--- config.mk ---
export PLATFORM = ihp-sg13g2
export DESIGN_NAME = neuron_weight_sequencer
export DESIGN_NICKNAME = d
export VERILOG_FILES = /design/src/rtl/neuron_weight_sequencer.sv
export SDC_FILE = /design/constraint.sdc
export NUM_CORES = 1
export LEC_CHECK = 0
export ABC_AREA = 1
export BUFFER_PORTS_ARGS = -buffer_cell sg13g2_buf_2
export CORE_UTILIZATION = 45
export CTS_CLUSTER_DIAMETER = 60
export DETAILED_ROUTE_END_ITERATION = 8
export HOLD_SLACK_MARGIN = 0.1
export PLACE_DENSITY = 0.73
export SYNTH_ARGS = -nofsm -noshare
export SYNTH_HDL_FRONTEND = slang
export SYNTH_SLANG_ARGS = --single-unit
--- constraint.sdc ---
create_clock -name clk_i -period 1.15 [get_ports clk_i]
set_input_delay 0.23 -clock clk_i [delete_from_list [all_inputs] [get_ports clk_i]]
set_output_delay 0.23 -clock clk_i [all_outputs]
set_load 0.01 [all_outputs]
--- src/rtl/neuron_weight_sequencer.sv ---
// ---------------------------------------------------------------------------
// neuron_weight_sequencer
// Walks one neuron's weight ROM (1-cycle read latency, bias stored after the
// weights), pairs each incoming activation with its weight and closes the
// evaluation with a bias beat towards the neuron MAC.
//
// Ports:
//   clk_i, reset_i          clock (rising edge), async active-low reset
//   start_i                 begin one evaluation (ignored unless idle)
//   busy_o, done_o          evaluation in progress / bias beat accepted pulse
//   act_valid_i/_data_i     activation stream in, act_ready_o handshake
//   rom_addr_o, rom_data_i  ROM address (next-address, combinational) / data
//   valid_o, ready_i        output beat handshake
//   act_o, weight_o, last_o output beat payload (last_o marks the bias beat)
//
// Optional feature macro WEIGHT_LOAD_EN adds a ROM write port usable in idle:
//   load_valid_i, load_addr_i, load_data_i -> rom_wen_o, rom_wdata_o
// ---------------------------------------------------------------------------
module neuron_weight_sequencer #(
   parameter int unsigned ADDR_WIDTH  = 3,
   parameter int unsigned WORD_SIZE   = 8,
   parameter int unsigned DATA_WIDTH  = 8,
   parameter int unsigned NUM_WEIGHTS = 7
) (
   input  logic                  clk_i,
   input  logic                  reset_i,
   input  logic                  start_i,
   output logic                  busy_o,
   output logic                  done_o,
   input  logic                  act_valid_i,
   input  logic [DATA_WIDTH-1:0] act_data_i,
   output logic                  act_ready_o,
   output logic [ADDR_WIDTH-1:0] rom_addr_o,
   input  logic [WORD_SIZE-1:0]  rom_data_i,
   output logic                  valid_o,
   input  logic                  ready_i,
   output logic [DATA_WIDTH-1:0] act_o,
   output logic [WORD_SIZE-1:0]  weight_o,
   output logic                  last_o
`ifdef WEIGHT_LOAD_EN
   ,
   input  logic                  load_valid_i,
   input  logic [ADDR_WIDTH-1:0] load_addr_i,
   input  logic [WORD_SIZE-1:0]  load_data_i,
   output logic                  rom_wen_o,
   output logic [WORD_SIZE-1:0]  rom_wdata_o
`endif
);

   localparam logic [ADDR_WIDTH-1:0] LAST_W_ADDR = ADDR_WIDTH'(NUM_WEIGHTS - 1);

   // Weights plus bias must fit in the ROM address space.
   if ((NUM_WEIGHTS + 1) > (1 << ADDR_WIDTH)) begin : g_cfg_check
      $error("neuron_weight_sequencer: NUM_WEIGHTS+1 exceeds 2**ADDR_WIDTH");
   end

   typedef enum logic [2:0] {
      S_IDLE,
      S_PRIME,
      S_RUN,
      S_BIAS,
      S_DRAIN
   } state_t;

   state_t                  state_q, state_d;
   logic [ADDR_WIDTH-1:0]   addr_q, addr_d;
   logic                    valid_q, valid_d;
   logic [DATA_WIDTH-1:0]   act_q, act_d;
   logic [WORD_SIZE-1:0]    weight_q, weight_d;
   logic                    last_q, last_d;
   logic                    done_q, done_d;
   logic                    out_free_c;
   logic                    act_ready_c;
   logic                    load_c;

`ifdef WEIGHT_LOAD_EN
   // ROM writes are only honoured while idle; they also mask start_i.
   assign load_c      = (state_q == S_IDLE) && load_valid_i;
   assign rom_wen_o   = load_c;
   assign rom_wdata_o = load_data_i;
`else
   assign load_c      = 1'b0;
`endif

   assign out_free_c = !valid_q || ready_i;

   // Next-state, address and output-beat computation
   always_comb begin
      state_d     = state_q;
      addr_d      = addr_q;
      valid_d     = valid_q;
      act_d       = act_q;
      weight_d    = weight_q;
      last_d      = last_q;
      done_d      = 1'b0;
      act_ready_c = 1'b0;

      // A transferring beat frees the register unless reloaded below.
      if (valid_q && ready_i) begin
         valid_d = 1'b0;
      end

      unique case (state_q)
         S_IDLE: begin
            addr_d = '0;
            if (start_i && !load_c) begin
               state_d = S_PRIME;
            end
         end
         S_PRIME: begin
            // ROM data for address 0 lands during this cycle.
            state_d = S_RUN;
         end
         S_RUN: begin
            act_ready_c = out_free_c;
            if (act_valid_i && out_free_c) begin
               act_d    = act_data_i;
               weight_d = rom_data_i;
               last_d   = 1'b0;
               valid_d  = 1'b1;
               addr_d   = addr_q + ADDR_WIDTH'(1);
               if (addr_q == LAST_W_ADDR) begin
                  state_d = S_BIAS;
               end
            end
         end
         S_BIAS: begin
            // addr_q now points at the bias word.
            if (out_free_c) begin
               act_d    = '0;
               weight_d = rom_data_i;
               last_d   = 1'b1;
               valid_d  = 1'b1;
               state_d  = S_DRAIN;
            end
         end
         S_DRAIN: begin
            if (ready_i) begin
               valid_d = 1'b0;
               last_d  = 1'b0;
               done_d  = 1'b1;
               addr_d  = '0;
               state_d = S_IDLE;
            end
         end
         default: begin
            state_d = S_IDLE;
            addr_d  = '0;
         end
      endcase
   end

   // State and output registers
   always_ff @(posedge clk_i or negedge reset_i) begin
      if (!reset_i) begin
         state_q  <= S_IDLE;
         addr_q   <= '0;
         valid_q  <= 1'b0;
         act_q    <= '0;
         weight_q <= '0;
         last_q   <= 1'b0;
         done_q   <= 1'b0;
      end else begin
         state_q  <= state_d;
         addr_q   <= addr_d;
         valid_q  <= valid_d;
         act_q    <= act_d;
         weight_q <= weight_d;
         last_q   <= last_d;
         done_q   <= done_d;
      end
   end

   // Presenting the next address keeps rom_data_i aligned with addr_q.
   always_comb begin
      rom_addr_o = addr_d;
`ifdef WEIGHT_LOAD_EN
      if (load_c) begin
         rom_addr_o = load_addr_i;
      end
`endif
   end

   assign busy_o      = (state_q != S_IDLE);
   assign done_o      = done_q;
   assign act_ready_o = act_ready_c;
   assign valid_o     = valid_q;
   assign act_o       = act_q;
   assign weight_o    = weight_q;
   assign last_o      = last_q;

endmodule
## After elaboration in Yosys (flattened, before gate mapping)

Index checks and enable logic that the tools add are counted.

- $add $sub $neg: 1
- Equality and inequality tests: 10
- Mux-type cells: 27
- Reductions and logical operators: 12

Operators with widths:

| operator | number |
|---|---|
| $mux W8 | 4 |
| $pmux W8 S2 | 2 |
| $mux W3 | 7 |
| $pmux W3 S5 | 1 |
| $mux W1 | 10 |
| $ne A2 B2 Y1 const B | 5 |
| $pmux W3 S3 | 1 |
| $eq A3 B2 Y1 const B | 2 |
| $eq A3 B3 Y1 const B | 2 |
| $pmux W1 S3 | 2 |
| $reduce_bool A3 Y1 | 2 |
| $reduce_and A5 Y1 | 1 |
| $reduce_and A4 Y1 | 1 |
| $add A3 B1 Y3 const B | 1 |
| $eq A3 B1 Y1 const B | 1 |
| $logic_not A3 Y1 | 1 |
| $reduce_and A3 Y1 | 1 |
| $logic_and A1 B1 Y1 | 2 |
| $reduce_bool A2 Y1 | 1 |
| $reduce_or A2 Y1 | 1 |
| $logic_not A1 Y1 | 1 |
| $logic_or A1 B1 Y1 | 1 |

- Register bits: 25
- Bits of input ports: 21
- Output and inout port bits: 24
- Word-level logic and storage cells: 57

## Longest topological paths before layout

Gate-level depths: netlist of the first run.

- Word-level depth: 5
- Mapped depth: 9
- Depth with buffers taken out: 8

## Least setup slack after synthesis of the first run

Ideal clock, no wire load.

- Path kind: register to output
- From: register state_q[2]
- To: output rom_addr_o[0]
- Arrival time: 0.752 ns
- Required time: 0.920 ns
- Slack: 0.168 ns
- Stages on the path, launching flop included: 6
- Buffers on the path: 0
- Path through: dfrbpq_1 -> nor2_1 -> nand2_2 -> nor2_1 -> a21oi_1 -> nor2_1

- Word-level cells in the longest chain between the ends: 3
- Elaborated cells between the ends (all ways): 6
- Classes of those cells: eq/ne: 4; mux: 1; reduce/logical: 1

RTL lines:

| element | RTL line | source |
|---|---|---|
| start, declared | 65 | `state_t state_q, state_d;` |
| start signal, assigned | 164 | `state_q <= state_d;` |
| $eq A3 B2 Y1 / $eq A3 B1 Y1 (equally long branches) | 103 | `unique case (state_q)` |
| $reduce_or A2 Y1 (no line) | - |  |
| $pmux W3 S3 (*) | 103 |  |
| end, declared | 33 | `output logic [ADDR_WIDTH-1:0] rom_addr_o,` |

Mark *: on every way between the ends. The rest lies on a longest branch, timed or not.

## Worst setup path in the final report of the first run

- From: register state_q[2]
- To: output rom_addr_o[2]

The elaborated chain is that of the path after synthesis.

==> run metrics, run 1 <==
via-per-instance ratio=roughly 5.3; Hold/Removal Path Class=primary input to flip-flop; max-cap viol count=0; synthesized area=roughly 2200 um^2; Worst-Skew Late Latency=approximately 0.19 ns; CP Class=flip-flop to primary output; die width=around 110 um; post-synth cell types=17; number of synthesized register bits=25; vias in the first global route=roughly 1100; Worst Path Arrival=between 0.9 and 1 ns; DRT iter0 DRCs=36; largest cells by area after synthesis=dfrbpq_1 (55%), nand2_1 (9.2%), mux2_2 (7.2%); Row Count=18; H-tree depth=2; RSZ-0062 raised after global routing=yes; Die Height=~110 um; Layout area overhead=29.1%; pre-CTS setup slack=roughly 0.08 ns; maximum VDD drop=0.00645 V; fmax=860 MHz; Yosys top cell area share=0.551; CTS tree=built; Lkg Pwr=137 nW; WHS Path Cells=3; pins over their fanout limit=0; syn_area_per_cell=between 15 and 20 um^2; Max-slew headroom=0.907; root buffer cell=buf_4; global-route usage over all layers=0.0568; routed length per instance=around 21 um; DRC=0; status=complete, but fails checks; Num CTS Buffers=5; DRT Pass-1 Iters=4; worst-margin pin slew=about 0.23 ns; largest net degree at the start of global routing=9; register clock-pin slew on the reported worst setup and hold paths=0.05 ns; GR Overflow Total=0; Yosys Warn Count=1; Worst setup EP type=primary output; Hold Vio Cnt, Final=0; initial antenna violation count=0; Final Wtd Congestion=about 0.51; setup violators final=2; layout cell share with drive strength beyond 1=0.410; fin util=0.605; sequential element share of the synthesized area=0.551; tap cells=0; hpwl dp=3.43 mm; Worst Skew=0.00176 ns; min Tclk post-route=between 1 and 1.5 ns; violated checks=setup timing; CP Launch Type=flip-flop; Critical Path RT=0.92 ns; initial core utilization=0.469; Worst R2R Path Depth=7; gate count of the mapped netlist=roughly 130; Die ar.=between 10000 and 15000 um^2; clk sinks=25; Max Transition Viols Final=0; post-route antenna net violation count=0; period utilisation layout=1.01; Max FO, Critical Path=3; final net count=around 230; via count=roughly 1100; clk buf depth=2; final worst slack=-0.0133 ns; total wire length=around 4.4 mm; IO buf count=44; Post-Syn Nets=between 150 and 200; Pwr Total=about 3.6 mW; Power per Cell Area=around 1300 nW/um^2; antenna cell count=0; Core Area=~4700 um^2; cell taking the most area after synthesis=dfrbpq_1; io pins=45; first-pass GRT wire length=around 6.9 mm
-- placed cells by master (no fill, tap or decap), drive strengths merged --
cell,count
nor3,1
nand2,31
mux2,8
buf,71
nor2,18
inv,23
a21oi,4
nor2b,1
o21ai,11
dfrbpq,25
nand3,12
-- metrics by stage --
step	TNS (ns)	area (um^2)	hold WS (ns)	cells
global placement	0	2610	0.279	183
detailed placement	0	2610	0.282	183
CTS	-0.0301	2740	0.195	193
floorplan	0	2220	0.290	133
finish	-0.0142	2870	0.202	205
global route	-0.191	2870	0.200	205
-- metal layers --
metal   routed length, um  vias up  track usage
Metal1                  -      587            -
Metal2               2300      494        0.140
Metal3               2070        6       0.0925
Metal4                 13        0            0
Metal5                  0        -            0
-- logic make-up (layout without fill, tap and decap cells) --
family	after synthesis	count (layout)	synth area share
multiplexers	8	8	0.0719
AO/OA/AOI/OAI	15	15	0.0613
buffers and inverters	22	94	0.0899
flip-flops	25	25	0.551
AND/OR/NAND/NOR	63	63	0.225
-- cells in the mapped netlist, drive strengths merged --
cell type	n
nor2	18
o21ai	11
nor3	1
nor2b	1
dfrbpq	25
nand2	31
nand3	12
buf	2
a21oi	4
mux2	8
inv	20
-- area by class of cell --
cell class,instances,area [um^2]
Inverter,20,132
Clock buffer,5,72.6
Fill cell,245,1870
Timing Repair Buffer,66,581
Sequential cell,25,1230
Multi-Input combinational cell,86,833
Clock inverter,3,16.3
-- power breakdown --
part	total [mW]	switching, mW	internal (mW)
logic	1.40	0.717	0.687
registers	1.90	0.159	1.74
clock network	0.348	0.180	0.168
total	3.65	1.06	2.59
-- critical path: stages (launching register included) --
cell and delay (ns):
dfrbpq_2 0.21, buf_1 0.08, nor3_2 0.14, nand2_1 0.07, o21ai_1 0.12, buf_2 0.12
-- registers in the layout, indices dropped and copies added (netlist names) --
| signal | count |
|---|---|
| act_o | 8 |
| addr_q | 3 |
| last_o | 1 |
| state_q | 3 |
| weight_o | 8 |
| done_o | 1 |
| valid_o | 1 |
-- final timing paths --
path | startpoint | end | slack [ns]
max | state_q[2] | rom_addr_o[2] | -0.01
min | act_data_i[5] | act_o[5] | 0.20
max reg2reg | state_q[0] | weight_o[0] | 0.07
min reg2reg | last_o | last_o | 0.29
max in group asynchronous | reset_i | act_o[6] | 0.60
min in group asynchronous | reset_i | done_o | 0.25
-- what timing repair did --
action,in CTS,in global routing
setup endpoints to repair,3,3
pin swaps,1,8
hold buffers,0,0
hold endpoints to repair,0,0
setup buffers,2,12
resized for setup,8,7
Note: power is estimated with default switching activity, not from simulation.
==> run 2, diff against run 1 <==
--- a/config.mk
+++ b/config.mk
@@ -7,6 +7,7 @@
 export LEC_CHECK = 0
 export ABC_AREA = 1
 export BUFFER_PORTS_ARGS = -buffer_cell sg13g2_buf_2
+export CORE_MARGIN = 25
 export CORE_UTILIZATION = 45
 export CTS_CLUSTER_DIAMETER = 60
 export DETAILED_ROUTE_END_ITERATION = 8
==> run metrics, run 2 (synthesized netlist as in run 1, its figures left out) <==
setup violators final=1 (-1); hpwl dp=3.88 mm (+13%); register clock-pin slew on the reported worst setup and hold paths=0.05 ns (about the same); fmax=856 MHz (-0.46%); via count=1077 (-0.92%); GR Overflow Total=0 (unchanged); RSZ-0062 raised after global routing=yes; Final Wtd Congestion=0.546 (+6.9%); Worst Skew=0.00404 ns (+0.00228 ns); largest net degree at the start of global routing=9 (unchanged); DRC=0 (unchanged); CTS tree=built; Cell Chain, Critical Path=nand2_1, nor2_2, nand3_1, nand2_1, o21ai_1, buf_2; fin util=0.602 (-0.00383); tap cells=0 (unchanged); Post-CTS Hold Fix Bufs=0 (unchanged); Max FO, Critical Path=4 (+1); Pwr Total=3.65 mW (about the same); hold_ws=0.200 ns (-0.00209 ns); clk sinks=25 (unchanged); Hold/Removal Path Class=primary input to flip-flop; min Tclk post-route=1.17 ns (+0.00536 ns); max-cap viol count=0 (unchanged); Most common cell on crit path=nand2_1; CP Class=flip-flop to primary output; Worst-Skew Late Latency=0.19 ns (about the same); initial core utilization=0.469 (unchanged); maximum VDD drop=0.0108 V (+67%); die width=120 um (+14%); Max-slew headroom=0.912 (+0.00443); Die Height=120 um (+14%); via-per-instance ratio=5.31 (about the same); Row Count=18 (unchanged); commonest non-fill, non-tap cell in the layout=buf_2; root buffer cell=buf_4; routed length per instance=23.9 um (+12%); global-route usage over all layers=0.0456 (-0.0111); critical path's top delay family=simple AND/OR/NAND/NOR gates; Critical Path RT=0.92 ns (about the same); final instance count without filler cells=203 (-0.98%); pins over their fanout limit=0 (unchanged); final worst slack=-0.0186 ns (-0.00536 ns); clk buf depth=2 (unchanged); DRT Pass-1 Iters=4 (unchanged); antenna cell count=0 (unchanged); worst-margin pin slew=0.221 ns (-0.0111 ns); Core Area=4740 um^2 (unchanged); Layout area overhead=28.3%; Max Transition Viols Final=0 (unchanged); pre-CTS setup slack=0.0172 ns (-0.0617 ns); worst stage delay on the critical path=0.20 ns (about the same); post-route antenna net violation count=0 (unchanged); H-tree depth=2 (unchanged); critical path's slowest cell=dfrbpq_2; Num CTS Buffers=5 (unchanged); vias in the first global route=1044 (-5.5%); most frequent cells in the layout=buf_2 (47), nand2_1 (27), dfrbpq_1 (20), inv_1 (17), buf_1 (17); Hold Vio Cnt, Final=0 (unchanged); Die ar.=14500 um^2 (+31%); DRT iter0 DRCs=105 (+190%); final instance area=2850 um^2 (-0.63%); total wire length=4.84 mm (+11%); dpl cells=184 (+0.55%); Worst setup EP type=primary output; Worst Path Arrival=0.94 ns (about the same); IO buf count=44 (unchanged); Power per Cell Area=1280 nW/um^2 (+0.64%); CP Launch Type=flip-flop; first-pass GRT wire length=7.01 mm (+1.8%); buffers plus inverters on the worst setup path=1 (-1); status=complete, but fails checks; DP Area=2620 um^2 (+0.28%); Lkg Pwr=136 nW (-0.36%); violated checks=setup timing; R2R Setup Slk=0.11 ns (+0.04 ns); setup TNS=-0.0186 ns (-0.00438 ns); initial antenna violation count=0 (unchanged); period utilisation layout=1.02 (+0.00466); io pins=45 (unchanged); final net count=223 (-0.89%); layout cell share with drive strength beyond 1=0.424 (+0.0139)
==> run 2: final cells by class <==
type                       instances  area, um^2
clock buffer                       5        72.6
clock inverter                     3        16.3
fill                             252        1890
inverter                          20         138
multi-input combinational         86         838
sequential                        25        1230
timing repair buffer              64         550
==> run 2: worst min-delay path: cells and delay by family <==
kind | cells | cell delay, ns
AO/OA/AOI/OAI | 1 | 0.04
AND/OR/NAND/NOR | 1 | 0.04
buffers and inverters | 1 | 0.06
==> run 2: worst paths after layout <==
path / from / to / depth (start not counted)
max reg2reg: state_q[0] / act_o[0] / 9
min: act_data_i[6] / act_o[6] / 3
min reg2reg: last_o / last_o / 2
min in group asynchronous: reset_i / addr_q[0] / 1
max in group asynchronous: reset_i / state_q[1] / 2
max: addr_q[0] / rom_addr_o[2] / 6
==> run 2: repair_timing <==
action / in CTS / in global routing
endpoints found under the setup margin: 3 / 3
gates resized for setup: 12 / 6
gates cloned: 0 / 0
setup buffers: 9 / 2
pin swaps: 7 / 4
==> run 2: power by group <==
group          switching [mW]  internal, mW  total [mW]
registers               0.178          1.74        1.92
logic                   0.728         0.654        1.38
clock network           0.179         0.168       0.348
total                    1.09          2.56        3.65
==> run 2: layer usage <==
metal	routed length [um]	up-vias	GRT usage
Metal1	-	581	-
Metal2	2520	475	0.114
Metal3	2240	21	0.0734
Metal4	86	0	0
Metal5	0	-	0
==> run 3, diff against run 2 <==
--- a/config.mk
+++ b/config.mk
@@ -6,7 +6,7 @@
 export NUM_CORES = 1
 export LEC_CHECK = 0
 export ABC_AREA = 1
-export BUFFER_PORTS_ARGS = -buffer_cell sg13g2_buf_2
+export BUFFER_PORTS_ARGS = -buffer_cell sg13g2_buf_1
 export CORE_MARGIN = 25
 export CORE_UTILIZATION = 45
 export CTS_CLUSTER_DIAMETER = 60
==> run metrics, run 3 (synthesized netlist as in run 1, its figures left out) <==
hpwl dp=3.82 mm (-1.5%); dpl cells=182 (-1.1%); total wire length=4.84 mm (about the same); Worst R2R Path Depth=6 (-3); status=complete, but fails checks; root buffer cell=buf_4; Comb power frac=0.369 (-0.010); violated checks=setup timing; hold_ws=0.198 ns (-0.00207 ns); Max-slew headroom=0.910 (-0.00180); switch share=0.304 (+0.00607); min Tclk post-route=1.18 ns (+0.0128 ns); Num CTS Buffers=5 (unchanged); buffers plus inverters on the worst setup path=2 (+1); global-route usage over all layers=0.0472 (+0.00158); clock network fraction of design power=0.100 (+0.005); Power per Cell Area=1290 nW/um^2 (+0.41%); setup violators final=3 (+2); Worst setup EP type=primary output; Worst Skew=0.00119 ns (-0.00285 ns); WHS Path Cells=3 (unchanged); critical path's top delay family=simple AND/OR/NAND/NOR gates; CTS tree=built; initial core utilization=0.469 (unchanged); pins over their fanout limit=0 (unchanged); worst reg2reg endpoint=weight_o[2]; Hold Vio Cnt, Final=0 (unchanged); hold path start=act_data_i[2]; antenna cell count=0 (unchanged); first-pass GRT wire length=7.26 mm (+3.5%); Most common cell on crit path=nor2_2; Layout area overhead=25.6%; Hold/Removal Path Class=primary input to flip-flop; routed length per instance=23.7 um (-0.53%); final worst slack=-0.0315 ns (-0.0128 ns); register clock-pin slew on the reported worst setup and hold paths=0.05 ns (about the same); worst-margin pin slew=0.226 ns (+0.00452 ns); RSZ-0062 raised after global routing=yes; maximum VDD drop=0.00813 V (-25%); Multi-input gate area=849 um^2 (+1.3%); largest net degree at the start of global routing=9 (unchanged); commonest non-fill, non-tap cell in the layout=buf_1; final instance count without filler cells=204 (+0.49%); final net count=224 (+0.45%); Max FO, Critical Path=6 (+2); via count=1086 (+0.84%); layout cell share with drive strength beyond 1=0.221 (-0.203); Net Switching=1.09 mW (+0.30%); H-tree depth=2 (unchanged); via-per-instance ratio=5.32 (+0.34%); setup TNS=-0.0747 ns (-0.0560 ns); io pins=45 (unchanged); CP Class=flip-flop to primary output; post-route antenna net violation count=0 (unchanged); DRT iter0 DRCs=51 (-51%); Pwr Total=3.59 mW (-1.7%); Row Count=18 (unchanged); Final Wtd Congestion=0.541 (-0.97%); Worst R2R Start=state_q[0]; clk buf depth=2 (unchanged); Cell Chain, Critical Path=nor2_2, nand3_1, buf_1, nand2_2, nor2_2, a21oi_2, buf_2; Core Area=4740 um^2 (unchanged); IO buf count=44 (unchanged); worst stage delay on the critical path=0.23 ns (+0.03 ns); sequential power share=0.532 (+0.006); DRT Pass-1 Iters=4 (unchanged); GR Overflow Total=0 (unchanged); max-cap viol count=0 (unchanged); clk sinks=25 (unchanged); critical path's slowest cell=dfrbpq_2; DRC=0 (unchanged); final instance area=2790 um^2 (-2.1%); Lkg Pwr=136 nW (about the same); Worst Path Arrival=0.95 ns (about the same); CP Launch Type=flip-flop; DP Area=2530 um^2 (-3.4%); Critical Path RT=0.92 ns (about the same); period utilisation layout=1.03 (+0.0112); R2R Setup Slk=0.11 ns (about the same); filler cell count=264 (+4.8%); Max Transition Viols Final=0 (unchanged); die width=120 um (unchanged); fmax=846 MHz (-1.1%); Die ar.=14500 um^2 (unchanged); Hold EP=act_o[2]; Die Height=120 um (unchanged); initial antenna violation count=0 (unchanged); Register Area=1230 um^2 (-0.15%); internal power=2.50 mW (-2.5%); tap cells=0 (unchanged); most frequent cells in the layout=buf_1 (60), nand2_1 (25), dfrbpq_1 (21), inv_1 (18), nand3_1 (12); vias in the first global route=1121 (+7.4%); Worst-Skew Late Latency=0.19 ns (about the same)
## run 3: cell types whose count changed in the layout (fill, tap and decap cells not counted)
cell      change
buf_4         +1
nand2_2       +2
dfrbpq_2      -1
nand2_1       -2
dfrbpq_1      +1
inv_1         +1
nor2_2        +1
buf_2        -43
nor2_1        -1
buf_1        +43
inv_4         -1
## run 3: timing repair
item / in CTS / in global routing
setup endpoints to repair: 3 / 7
gates resized for setup: 17 / 4
hold buffers: 0 / 0
pin swaps: 6 / 5
setup buffers: 12 / 4
## run 3: worst max-delay path by stage
| stage | start | end | slack (ns) | depth (start not counted) |
|---|---|---|---|---|
| finish | state_q[0] | rom_addr_o[1] | -0.03 | 7 |
| global route | state_q[0] | rom_addr_o[1] | -0.12 | 7 |
| CTS | state_q[1] | rom_addr_o[2] | -0.008 | 5 |
| detailed placement | act_valid_i | rom_addr_o[1] | 0.02 | 7 |
| global placement | ready_i | rom_addr_o[1] | 0.10 | 7 |
| floorplan | state_q[2] | rom_addr_o[0] | 0.17 | 5 |
## run 3: metal layers
metal,track usage,wire length [um],vias to the layer above
Metal3,0.0762,2250,15
Metal2,0.118,2530,491
Metal4,0,59,0
Metal5,0,0,-
Metal1,-,-,580
## run 3: worst min-delay path, cell delays in order
cell and delay (ns):
buf_1 0.05, nand3_1 0.04, o21ai_1 0.04
## run 3: final cells by class
type / count / area share
Timing Repair Buffer: 65 / 0.174
Multi-Input combinational cell: 86 / 0.304
Sequential cell: 25 / 0.442
Inverter: 20 / 0.0475
Clock buffer: 5 / 0.0260
Clock inverter: 3 / 0.00586
## run 3: power groups by stage
| stage | Sequential (mW) | Combinational [mW] | Clock (mW) |
|---|---|---|---|
| after floorplan | 1.94 | 0.780 | 0 |
| after detailed placement | 1.91 | 1.17 | 0 |
| final | 1.91 | 1.32 | 0.357 |
| after global placement | 1.89 | 1.14 | 0 |
| after CTS | 1.91 | 1.28 | 0.372 |
| after global routing | 1.94 | 1.48 | 0.409 |
## run 3: through the flow
| stage | util | setup slack [ns] |
|---|---|---|
| global placement | 0.534 | 0.101 |
| floorplan | - | 0.168 |
| CTS | 0.582 | -0.00791 |
| global route | 0.589 | -0.116 |
| detailed placement | 0.534 | 0.0184 |
| finish | 0.589 | -0.0315 |
